--- src/rtl/riscv_pkg.sv ---
// Shared RV32 fetch constants: XLEN, the canonical NOP, instruction alignment
// and the packed {pc, inst} record carried through the fetch buffer.
package riscv_pkg;

    localparam int XLEN = 32;
    localparam logic [XLEN-1:0] NOP_INST = 32'h0000_0013;
    localparam int INST_ALIGN_BITS = 2;
    localparam logic [XLEN-1:0] ALIGN_MASK = XLEN'((1 << INST_ALIGN_BITS) - 1);

    typedef struct packed {
        logic [XLEN-1:0] pc;
        logic [XLEN-1:0] inst;
    } fetch_entry_t;

    function automatic logic is_misaligned(input logic [XLEN-1:0] addr);
        return (addr & ALIGN_MASK) != '0;
    endfunction

    function automatic logic [XLEN-1:0] align_pc(input logic [XLEN-1:0] addr);
        return addr & ~ALIGN_MASK;
    endfunction

endpackage

--- src/rtl/fetch_unit_if.sv ---
// Instruction-memory request/response channel between fetch (master) and memory (slave).
interface fetch_unit_if;

    logic                         req_valid;
    logic                         req_ready;
    logic [riscv_pkg::XLEN-1:0]   req_addr;
    logic                         resp_valid;
    logic [riscv_pkg::XLEN-1:0]   resp_data;

    modport master (
        output req_valid,
        output req_addr,
        input  req_ready,
        input  resp_valid,
        input  resp_data
    );

    modport slave (
        input  req_valid,
        input  req_addr,
        output req_ready,
        output resp_valid,
        output resp_data
    );

endinterface

--- src/rtl/fetch_fifo.sv ---
// Power-of-2 FIFO with an extra wrap bit on each pointer; a push into a full
// FIFO is taken only when a pop frees the slot in the same cycle.
module fetch_fifo #(
    parameter int DEPTH = 2,
    parameter int WIDTH = 64
) (
    input  logic                     clk,
    input  logic                     rst_n,
    input  logic                     flush,
    input  logic                     push,
    input  logic [WIDTH-1:0]         push_data,
    input  logic                     pop,
    output logic [WIDTH-1:0]         head_data,
    output logic                     full,
    output logic                     empty,
    output logic [$clog2(DEPTH):0]   count
);

    localparam int PTR_W = $clog2(DEPTH);
    localparam logic [PTR_W:0] PTR_ONE = (PTR_W + 1)'(1);

    logic [WIDTH-1:0] mem [DEPTH];
    logic [PTR_W:0]   wr_ptr;
    logic [PTR_W:0]   rd_ptr;
    logic             do_push;
    logic             do_pop;

    assign empty     = (wr_ptr == rd_ptr);
    assign full      = (wr_ptr[PTR_W] != rd_ptr[PTR_W]) &&
                       (wr_ptr[PTR_W-1:0] == rd_ptr[PTR_W-1:0]);
    assign count     = wr_ptr - rd_ptr;
    assign do_pop    = pop && !empty;
    assign do_push   = push && (!full || do_pop);
    assign head_data = mem[rd_ptr[PTR_W-1:0]];

    always_ff @(posedge clk) begin
        if (do_push && !flush) begin
            mem[wr_ptr[PTR_W-1:0]] <= push_data;
        end
    end

    always_ff @(posedge clk or negedge rst_n) begin
        if (!rst_n) begin
            wr_ptr <= '0;
            rd_ptr <= '0;
        end else if (flush) begin
            wr_ptr <= '0;
            rd_ptr <= '0;
        end else begin
            if (do_push) wr_ptr <= wr_ptr + PTR_ONE;
            if (do_pop)  rd_ptr <= rd_ptr + PTR_ONE;
        end
    end

endmodule

--- src/rtl/fetch_unit.sv ---
// Instruction fetch: sequential PC, in-order imem requests, redirect/discard handling
// and a response FIFO to decode. Define FETCH_BYPASS_EN for a same-cycle response bypass.
module fetch_unit
    import riscv_pkg::*;
#(
    parameter logic [XLEN-1:0] RESET_PC = 32'h0000_0000,
    parameter int              DEPTH    = 2
) (
    input  logic              clk,
    input  logic              rst_n,
    fetch_unit_if.master      imem,
    output logic [XLEN-1:0]   inst,
    output logic              inst_valid,
    output logic [XLEN-1:0]   inst_pc,
    input  logic              inst_ready,
    input  logic              redirect_valid,
    input  logic [XLEN-1:0]   redirect_pc,
    output logic              fetch_fault
);

    localparam int CNT_W = $clog2(DEPTH) + 1;

    logic [XLEN-1:0]          pc_q;
    logic [CNT_W-1:0]         outstanding_q;
    logic [CNT_W-1:0]         outstanding_next;
    logic [CNT_W-1:0]         discard_q;
    logic [CNT_W-1:0]         fifo_count;
    logic [CNT_W:0]           in_use;
    logic                     fault_q;
    logic                     req_fire;
    logic                     resp_live;
    logic                     resp_drop;
    logic                     resp_retire;
    logic [XLEN-1:0]          resp_pc;
    logic                     fifo_push;
    logic                     fifo_pop;
    logic                     fifo_full;
    logic                     fifo_empty;
    fetch_entry_t             fifo_in;
    logic [$bits(fetch_entry_t)-1:0] fifo_head_raw;
    fetch_entry_t             fifo_head;

    assign in_use           = (CNT_W + 1)'(outstanding_q) + (CNT_W + 1)'(fifo_count);
    assign imem.req_valid   = rst_n && !fault_q && !redirect_valid &&
                              (in_use < (CNT_W + 1)'(DEPTH));
    assign imem.req_addr    = pc_q;
    assign req_fire         = imem.req_valid && imem.req_ready;
    assign resp_live        = imem.resp_valid && (discard_q == '0);
    assign resp_drop        = imem.resp_valid && (discard_q != '0);
    assign resp_retire      = imem.resp_valid && (outstanding_q != '0);
    assign outstanding_next = outstanding_q + CNT_W'(req_fire) - CNT_W'(resp_retire);

    // Live in-flight requests are consecutive words ending just below pc_q,
    // so the returning response belongs to the oldest of them.
    assign resp_pc     = pc_q - (XLEN'(outstanding_q) << INST_ALIGN_BITS);
    assign fifo_in     = '{pc: resp_pc, inst: imem.resp_data};
    assign fifo_head   = fetch_entry_t'(fifo_head_raw);
    assign fifo_pop    = !fifo_empty && inst_ready && !redirect_valid;
    assign fetch_fault = fault_q;

    always_comb begin
        inst_valid = !fifo_empty;
        inst       = fifo_empty ? NOP_INST : fifo_head.inst;
        inst_pc    = fifo_empty ? '0 : fifo_head.pc;
        fifo_push  = resp_live && !redirect_valid && !fault_q && (!fifo_full || fifo_pop);
`ifdef FETCH_BYPASS_EN
        if (fifo_empty && fifo_push) begin
            inst_valid = 1'b1;
            inst       = imem.resp_data;
            inst_pc    = resp_pc;
            fifo_push  = !inst_ready;
        end
`endif
    end

    // On redirect every request still in flight after this edge is stale.
    always_ff @(posedge clk or negedge rst_n) begin
        if (!rst_n) begin
            pc_q          <= RESET_PC;
            outstanding_q <= '0;
            discard_q     <= '0;
            fault_q       <= 1'b0;
        end else begin
            outstanding_q <= outstanding_next;
            if (redirect_valid) begin
                pc_q      <= align_pc(redirect_pc);
                discard_q <= outstanding_next;
                fault_q   <= is_misaligned(redirect_pc);
            end else begin
                if (req_fire)  pc_q      <= pc_q + XLEN'(4);
                if (resp_drop) discard_q <= discard_q - CNT_W'(1);
            end
        end
    end

    fetch_fifo #(
        .DEPTH (DEPTH),
        .WIDTH ($bits(fetch_entry_t))
    ) u_fifo (
        .clk       (clk),
        .rst_n     (rst_n),
        .flush     (redirect_valid),
        .push      (fifo_push),
        .push_data (fifo_in),
        .pop       (fifo_pop),
        .head_data (fifo_head_raw),
        .full      (fifo_full),
        .empty     (fifo_empty),
        .count     (fifo_count)
    );

endmodule

--- src/flat_wrapper.sv ---
// flat-port wrapper written by rule: the top's interface ports become plain ports
module fetch_unit_flat import riscv_pkg::*;
#(
    parameter logic [XLEN-1:0] RESET_PC = 32'h0000_0000,
    parameter int              DEPTH    = 2
)
  (clk, rst_n, inst, inst_valid, inst_pc, inst_ready, redirect_valid, redirect_pc, fetch_fault, imem_req_valid, imem_req_addr, imem_req_ready, imem_resp_valid, imem_resp_data);
  fetch_unit_if imem_i ();
  input  logic clk;
  input  logic rst_n;
  output logic [XLEN-1:0] inst;
  output logic inst_valid;
  output logic [XLEN-1:0] inst_pc;
  input  logic inst_ready;
  input  logic redirect_valid;
  input  logic [XLEN-1:0] redirect_pc;
  output logic fetch_fault;
  output wire logic [$bits(imem_i.req_valid)-1:0] imem_req_valid;
  output wire logic [$bits(imem_i.req_addr)-1:0] imem_req_addr;
  input wire logic [$bits(imem_i.req_ready)-1:0] imem_req_ready;
  input wire logic [$bits(imem_i.resp_valid)-1:0] imem_resp_valid;
  input wire logic [$bits(imem_i.resp_data)-1:0] imem_resp_data;
  assign imem_req_valid = imem_i.req_valid;
  assign imem_req_addr = imem_i.req_addr;
  assign imem_i.req_ready = imem_req_ready;
  assign imem_i.resp_valid = imem_resp_valid;
  assign imem_i.resp_data = imem_resp_data;
  fetch_unit #(.RESET_PC(RESET_PC), .DEPTH(DEPTH)) u_core (.clk(clk), .rst_n(rst_n), .imem(imem_i), .inst(inst), .inst_valid(inst_valid), .inst_pc(inst_pc), .inst_ready(inst_ready), .redirect_valid(redirect_valid), .redirect_pc(redirect_pc), .fetch_fault(fetch_fault));
endmodule
--- config.mk ---
export PLATFORM = asap7
export DESIGN_NAME = fetch_unit_flat
export DESIGN_NICKNAME = d
export VERILOG_FILES = /design/src/rtl/riscv_pkg.sv /design/src/rtl/fetch_unit_if.sv /design/src/rtl/fetch_fifo.sv /design/src/rtl/fetch_unit.sv /design/src/flat_wrapper.sv
export SDC_FILE = /design/constraint.sdc
export NUM_CORES = 1
export LEC_CHECK = 0
export BUFFER_PORTS_ARGS = -buffer_cell BUFx2_ASAP7_75t_R
export CORE_AREA = 3 3 18.7 18.9
export CORNER = BC
export DETAILED_ROUTE_END_ITERATION = 10
export DIE_AREA = 0 0 21.7 21.9
export PLACE_DENSITY = 0.79
export REMOVE_ABC_BUFFERS = 1
export SLEW_MARGIN = 5
export SYNTH_ARGS = -nofsm -noshare
export SYNTH_HDL_FRONTEND = slang
export SYNTH_SLANG_ARGS = --single-unit
export TNS_END_PERCENT = 50
--- constraint.sdc ---
# times in ps, capacitances in fF
create_clock -name clk -period 285 [get_ports clk]
set_input_delay 42.75 -clock clk [delete_from_list [all_inputs] [get_ports clk]]
set_output_delay 42.75 -clock clk [all_outputs]
set_load 1 [all_outputs]
==> results of run 1 <==
## critical path: cells and delay by family, from the launching register on
family | cells | cell delay [ps]
flops | 1 | 45
buf+inv | 5 | 70
compound gates | 1 | 19
simple gates | 2 | 40
## area by class of cell
| cell class | instances | area (µm²) | share of cell area [%] |
|---|---|---|---|
| Timing Repair Buffer | 275 | 22.1 | 14.4 |
| Tie cell | 43 | 1.88 | 1.22 |
| Sequential cell | 163 | 50.9 | 33.1 |
| Clock inverter | 11 | 2.23 | 1.45 |
| Tap cell | 116 | 3.38 | 2.20 |
| Multi-Input combinational cell | 628 | 63.6 | 41.4 |
| Clock buffer | 21 | 4.80 | 3.12 |
| Inverter | 108 | 4.78 | 3.11 |
## metrics by stage
stage	total power, mW	setup WS (ps)
finish	2.73	-0.301
global route	2.81	-8.92
CTS	2.72	-2.35
floorplan	1.68	-296
global placement	1.81	3.52
detailed placement	1.82	1.55
## logic make-up (layout without fill, tap and decap cells)
logic type | Yosys count | after routing | synth area share (%)
adder cells (fa/ha/maj) | 1 | 1 | 0.163
AO/OA/AOI/OAI | 259 | 259 | 21.1
AND/OR/NAND/NOR | 325 | 325 | 23.6
buffers and inverters | 186 | 415 | 8.81
other | 2 | 43 | 0.0699
XOR/XNOR | 43 | 43 | 5.51
flip-flops | 163 | 163 | 40.7
## power breakdown
part | leakage, nW | switching (mW) | internal, mW
clock network | 5.63 | 0.390 | 0.513
logic | 71.3 | 0.267 | 0.359
registers | 22.6 | 0.114 | 1.09
total | 99.5 | 0.771 | 1.96
## worst max-delay path by stage
| stage | from | endpoint | slack (ps) | depth (start not counted) |
|---|---|---|---|---|
| floorplan | u_core.u_fifo.rd_ptr[0]$_DFFE_PN0P_ | u_core.imem.req_addr[29]$_DFFE_PN0P_ | -296 | 7 |
| global placement | u_core.outstanding_q[0]$_DFF_PN0_ | u_core.u_fifo.mem[0][63]$_DFFE_PP_ | 4 | 10 |
| detailed placement | u_core.outstanding_q[0]$_DFF_PN0_ | u_core.u_fifo.mem[0][63]$_DFFE_PP_ | 2 | 10 |
| CTS | u_core.u_fifo.wr_ptr[0]$_DFFE_PN0P_ | inst_pc[8] | -2 | 6 |
| global route | u_core.u_fifo.rd_ptr[0]$_DFFE_PN0P_ | imem_req_valid | -9 | 8 |
| finish | u_core.u_fifo.rd_ptr[0]$_DFFE_PN0P_ | imem_req_valid | -0.3 | 8 |
## placed cells by master (no fill, tap or decap), types with 40 or more instances in the layout
master and count:
DFFHQNx1 124, NAND2x1 90, AND2x2 83, INVx1 105
AO21x1 127, XNOR2x2 40, BUFx2 216, OA211x2 61
BUFx3 43, NOR2x1 57
## sequential cells by signal, summed over array words and instances, names as in the netlist
signal	count
u_core.u_fifo.mem	124
u_core.imem.req_addr	30
u_core.discard_q	2
u_core.outstanding_q	2
u_core.u_fifo.rd_ptr	2
u_core.u_fifo.wr_ptr	2
u_core.fetch_fault	1
## synth_stat cells, drive strengths merged (5+ instances only)
cell,instances
AND2,83
AND3,20
AND4,11
AND5,13
AO21,127
AO22,7
AO221,5
AO32,9
AOI21,5
BUF,78
DFFASRHQN,39
DFFHQN,124
INV,108
NAND2,99
NOR2,58
OA21,38
OA211,61
OR2,7
OR3,20
OR4,7
OR5,5
XNOR2,40
## layer usage
layer	part of all wire, %	GRT usage, %	routed length, µm
M7	0	0	0
M6	0	0	0
M5	4.5	2.68	139
M4	14	4.05	417
M3	47	14.6	1450
M2	35	15.5	1060
## what timing repair did
item / 4_1_cts / 5_1_grt
resized for setup: 10 / 28
endpoints found under the hold margin: 44 / 25
gates cloned: 0 / 3
endpoints found under the setup margin: 62 / 66
pin swaps: 3 / 10
hold buffers: 41 / 18
setup buffers: 6 / 6
==> results.md, run 1 <==
- Result of the run: complete, but fails checks
- Violations in the final reports: setup timing
- Worst IR Drop VDD: slightly below 8000 µV
- First-pass GRT wire length: 4610 µm
- WHS Endpoint: u_core.u_fifo.mem[1][30]$_DFFE_PP_
- Total Negative Setup Slacks: -0.301 ps
- Routed length per instance: 2.25 µm
- Cell Count Post-Placement: 1259
- Fin. Hold Viols: 0
- Pin count of the biggest net entering global routing: 76
- Filler Cells Inserted: about 1300
- Vias/cell: between 6 and 7
- Pleak: 99.5 nW
- Number of unique standard cell types used by synthesis: 43
- H-tree depth reported by CTS: 4
- FMAX: around 3.5 GHz
- Hold Path Class: in -> reg
- CP Launch Type: flop
- Startpoint of the most critical register-to-register path: u_core.outstanding_q[0]$_DFF_PN0_
- Portion of synthesized cell area occupied by the leading cell type: 28.9%
- Die Footprint: roughly 480 µm²
- Share of synthesized area occupied by flip-flops and latches: 40.7%
- Vertical die dimension: about 22 µm
- Final number of max-transition violations: 0
- Final ANT Viol Nets: 0
- Max-cap viol count: 0
- CTS tree: built
- # port buffers: about 160
- Total standard cell area after synthesis: around 130 µm²
- Ranking of synthesized cells by area: DFFHQNx1 29%, DFFASRHQNx1 12%, AO21x1 8.9%, NAND2x1 6.9%, AND2x2 5.8%
- Count of state elements after synthesis: 163
- Synthesized netlist cell count: between 900 and 1000
- Number of top-level pins: about 170
- WP data required: approximately 240 ps
- Cells traversed along the worst timing path: BUFx6f > BUFx3 > NOR2x1 > AO22x1 > OR4x2 > INVx3 > BUFx6f > BUFx2
- Most instantiated flip-flop cell in the synthesis netlist: DFFHQNx1
- Worst max-slew margin expressed relative to the limit: about two thirds
- Async SR Flop Fraction: between 20% and 30%
- CTS max path bufs: 2
- Most frequent CP cell: BUFx6f
- DRC Markers: 0
- CTS sink cnt: 163
- Slowest cell on crit path: DFFASRHQNx1
- Root Driver: BUFx4
- Share of the cycle needed by the critical path after routing: 100%
- Final WS setup: -0.301 ps
- Cell Count, Final, Fillers Out: about 1400
- Placeable Area: between 200 and 250 µm²
- Endpoint arrival time on the critical path: approximately 240 ps
- Minimum period implied by the final worst setup slack: 285 ps
- Hold path startpoint: imem_resp_data[30]
- Width of the die: about 22 µm
- Critical path capture point type: output port
- Final worst hold slack: 1.87 ps
- Clock insertion delay at the later pin of the skew report: roughly 65 ps
- CP Class: reg -> out
- Aggregate global routing overflow: 0
- Number of iterations in the first detailed-routing pass: 4
- Total number of yosys warnings: 1
- Core utilization of the finished layout: ~63%
- Starting density of the core: slightly above 50%
- Reg-to-reg critical path endpoint: u_core.u_fifo.mem[0][54]$_DFFE_PP_
- Mean Syn Cell Area: about 0.13 µm²
- Reg2Reg Depth: 10
- Post-layout net count: roughly 1300
- Setup repair after global routing missed its margin: true
- Setup Viol. Count Final: 1
- Clock buffers created by TritonCTS: 17
- Fin area: approximately 150 µm²
- Largest incremental delay on the critical path: about 45 ps
- Global Route Usage Sum: between 7 and 8%
- Estimated wirelength of the detail-placed design: approximately 2200 µm
- Top fanout value on the critical path: 5
- Clock-pin slew of the registers on the worst-case setup and hold paths: ~16 ps
- Worst-case register-to-register setup slack: slightly above 6 ps
- Total inserted antenna cells: 0
- Vias: 9505
- Power Dens Cells: between 15000 and 20000 mW/mm²
- Count of cells along the worst hold path: 3
- Routability congestion estimate from global placement: 0.547
- Worst Skew: roughly 5.2 ps
- Standard-cell rows: 58
- Area of placed instances: 140 µm²
- Number of global-route vias before repair: ~8600
- Syn-to-layout area delta: 22.9%
- Slew @ Worst Pin: about 110 ps
- Routed WL: about 3100 µm
- Cell taking the most area after synthesis: DFFHQNx1
- Drt initial violations: 144
- Share of cells above drive strength 1: 44.9%
Power figures use the tool's default switching activity.
==> inputs of run 2 (changes only) <==
- CORE_AREA: 3 3 18.7 18.9 -> 3 3 18.5 18.7
- CTS_BUF_LIST: not set -> BUFx4_ASAP7_75t_R
- DIE_AREA: 0 0 21.7 21.9 -> 0 0 21.5 21.7
- PLACE_DENSITY: 0.79 -> 0.8
==> run 2 against run 1 <==
- the run still ends with setup timing unresolved
- sequential power about the same
- wire length shrank 2.7%
- critical path depth fell by 2
- count of clock-buffer cells in the layout fell by 3
- die area shrank 1.8%
- hold slack gained 2.2 ps
- final area decreased by 3.9%
- global-route usage is essentially flat
- maximum frequency decreased by 12%
- sequential share of layout area up 1.4 points
- clock power fell by 41%
- critical path type unchanged
- largest power group unchanged
==> results.md, run 2 (synthesized netlist as in run 1, its figures left out) <==
- Result of the run: complete, but fails checks
- Violations in the final reports: setup timing
- Area of the multi-input gates: 63.9 µm² (+0.37%)
- Clock buffers created by TritonCTS: 17 (unchanged)
- Hold Path Class: in -> reg
- Fin. Hold Viols: 0 (unchanged)
- Largest incremental delay on the critical path: 45 ps (about the same)
- Clock insertion delay at the later pin of the skew report: 57 ps (-8 ps)
- Vertical die dimension: 21.7 µm (-0.91%)
- Number of top-level pins: 169 (unchanged)
- Routability congestion estimate from global placement: 0.557 (+1.9%)
- CP Launch Type: flop
- FMAX: 3.10 GHz (-12%)
- Total inserted antenna cells: 0 (unchanged)
- WP data required: 242 ps (about the same)
- Cell Count, Final, Fillers Out: 1334 (-2.3%)
- Die Footprint: 467 µm² (-1.8%)
- Largest delay share family, worst path: buffers and inverters
- Number of buffers and inverters on the critical path: 4 (-1)
- Placeable Area: 238 µm² (-3.1%)
- Most frequent standard cell in the layout excluding fill and tap cells: BUFx2
- Syn-to-layout area delta: 18.0%
- Slew @ Worst Pin: 186 ps (+72.6 ps)
- Routed length per instance: 2.24 µm (-0.41%)
- Filler Cells Inserted: 1248 (-1.9%)
- CTS sink cnt: 163 (unchanged)
- Worst max-slew margin expressed relative to the limit: 42.0% (-23 points)
- Share of the cycle needed by the critical path after routing: 113% (+13 points)
- Worst Skew: 4.64 ps (-0.592 ps)
- Standard-cell rows: 57 (-1.7%)
- Most frequent cells in the layout: 202 x BUFx2, 127 x AO21x1, 124 x DFFHQNx1
- Worst IR Drop VDD: 5480 µV (-30%)
- Power Dens Cells: 15900 mW/mm² (-11%)
- Post-layout net count: 1278 (-2.2%)
- Setup Viol. Count Final: 25 (+24)
- Cell Count Post-Placement: 1260 (+0.079%)
- Final WS setup: -37.7 ps (-37.4 ps)
- CP Class: reg -> out
- Area of placed instances: 140 µm² (about the same)
- DRC Markers: 0 (unchanged)
- Final number of max-transition violations: 0 (unchanged)
- Global Route Usage Sum: 7.50% (-0.0076 points)
- Critical path capture point type: output port
- Clock-pin slew of the registers on the worst-case setup and hold paths: 21 ps (+6 ps)
- Setup repair after global routing missed its margin: true
- Root Driver: BUFx4
- Routed WL: 2980 µm (-2.7%)
- Max-cap viol count: 0 (unchanged)
- Endpoint arrival time on the critical path: 280 ps (+37 ps)
- Number of global-route vias before repair: 8400 (-2.7%)
- CTS max path bufs: 2 (unchanged)
- Starting density of the core: 52.7% (+1.6 points)
- First-pass GRT wire length: 4530 µm (-1.8%)
- Pleak: 93.3 nW (-6.3%)
- H-tree depth reported by CTS: 4 (unchanged)
- Width of the die: 21.5 µm (-0.92%)
- Top fanout value on the critical path: 75 (+70)
- Aggregate global routing overflow: 0 (unchanged)
- Estimated wirelength of the detail-placed design: 2230 µm (-0.56%)
- # port buffers: 164 (unchanged)
- Vias: 9328 (-1.9%)
- CTS tree: built
- Number of iterations in the first detailed-routing pass: 4 (unchanged)
- Cells traversed along the worst timing path: BUFx3 > INVx2 > BUFx16f > NAND2x1 > OA211x2 > BUFx2
- Fin area: 148 µm² (-3.9%)
- Slowest cell on crit path: DFFASRHQNx1
- Pin count of the biggest net entering global routing: 76 (unchanged)
- Share of cells above drive strength 1: 43.9% (-0.98 points)
- Flip-flop count of the largest register, all copies and words added: 124 (unchanged)
- Drt initial violations: 154 (+6.9%)
- Final ANT Viol Nets: 0 (unchanged)
- Sequential cell area in the final layout: 50.9 µm² (unchanged)
- Minimum period implied by the final worst setup slack: 323 ps (+37.4 ps)
- Vias/cell: 6.99 (+0.42%)
## run 2: timing repair
action                     CTS  global route
setup buffers                3             1
hold endpoints to repair    39             2
resized for setup            3            21
pin swaps                    0             9
hold buffers                36             2
setup endpoints to repair   61            58
## run 2: report_power, final
| part | leakage, nW | switching [mW] | internal (mW) | total [mW] |
|---|---|---|---|---|
| registers | 22.6 | 0.110 | 1.08 | 1.19 |
| logic | 68.3 | 0.268 | 0.351 | 0.619 |
| clock network | 2.38 | 0.346 | 0.186 | 0.532 |
| total | 93.3 | 0.724 | 1.62 | 2.34 |
## run 2: worst reg2reg max path, stage delays in order (launching register included)
cell	delay, ps
DFFASRHQNx1	49
INVx2	12
NAND2x1	10
FAx1	19
AND5x1	34
BUFx3	17
AND4x1	26
AND5x1	35
AND5x1	32
XNOR2x2	23
OA21x2	15
## run 2: final cells by class
class	count	area share (%)
clock buffers	18	1.24
flip-flops and latches	163	34.5
multi-input cells	628	43.2
clock inverters	14	1.18
inverters	108	3.25
tie cells	43	1.27
repair buffers	246	13.1
well taps	114	2.25
## run 2: layer usage
layer | GRT usage, % | vias up | share of wire (%) | wire [µm]
M1 | - | 3662 | - | -
M2 | 16.0 | 4995 | 36 | 1070
M3 | 14.0 | 559 | 45 | 1340
M4 | 4.29 | 108 | 14 | 430
M5 | 2.60 | 4 | 4.8 | 143
M6 | 0 | 0 | 0 | 0
M7 | 0 | - | 0 | 0
## run 2: per-stage QoR
stage	setup TNS [ps]	util, %	hold slack [ps]	power, mW	setup slack [ps]
after floorplan	-38896	-	25.8	1.68	-296
after global placement	0	58.8	35.0	1.82	3.55
after detailed placement	-0.369	58.8	35.3	1.82	-0.369
after CTS	0	61.6	0.779	2.35	0.0271
after global routing	-905	62.1	0.0202	2.42	-45.7
final	-672	62.1	4.05	2.34	-37.7
## run 2: path summary, 6_finish.rpt
check	depth (start not counted)	from	to	slack, ps
min in group asynchronous	2	rst_n	u_core.discard_q[0]$_DFFE_PN0P_	6
min reg2reg	1	u_core.u_fifo.mem[1][61]$_DFFE_PP_	u_core.u_fifo.mem[1][61]$_DFFE_PP_	35
max	6	u_core.u_fifo.rd_ptr[0]$_DFFE_PN0P_	inst[20]	-38
max reg2reg	10	u_core.outstanding_q[0]$_DFF_PN0_	u_core.u_fifo.mem[0][63]$_DFFE_PP_	4
min	2	redirect_pc[30]	u_core.imem.req_addr[30]$_DFFE_PN0P_	4
max in group asynchronous	2	rst_n	u_core.imem.req_addr[18]$_DFFE_PN0P_	251
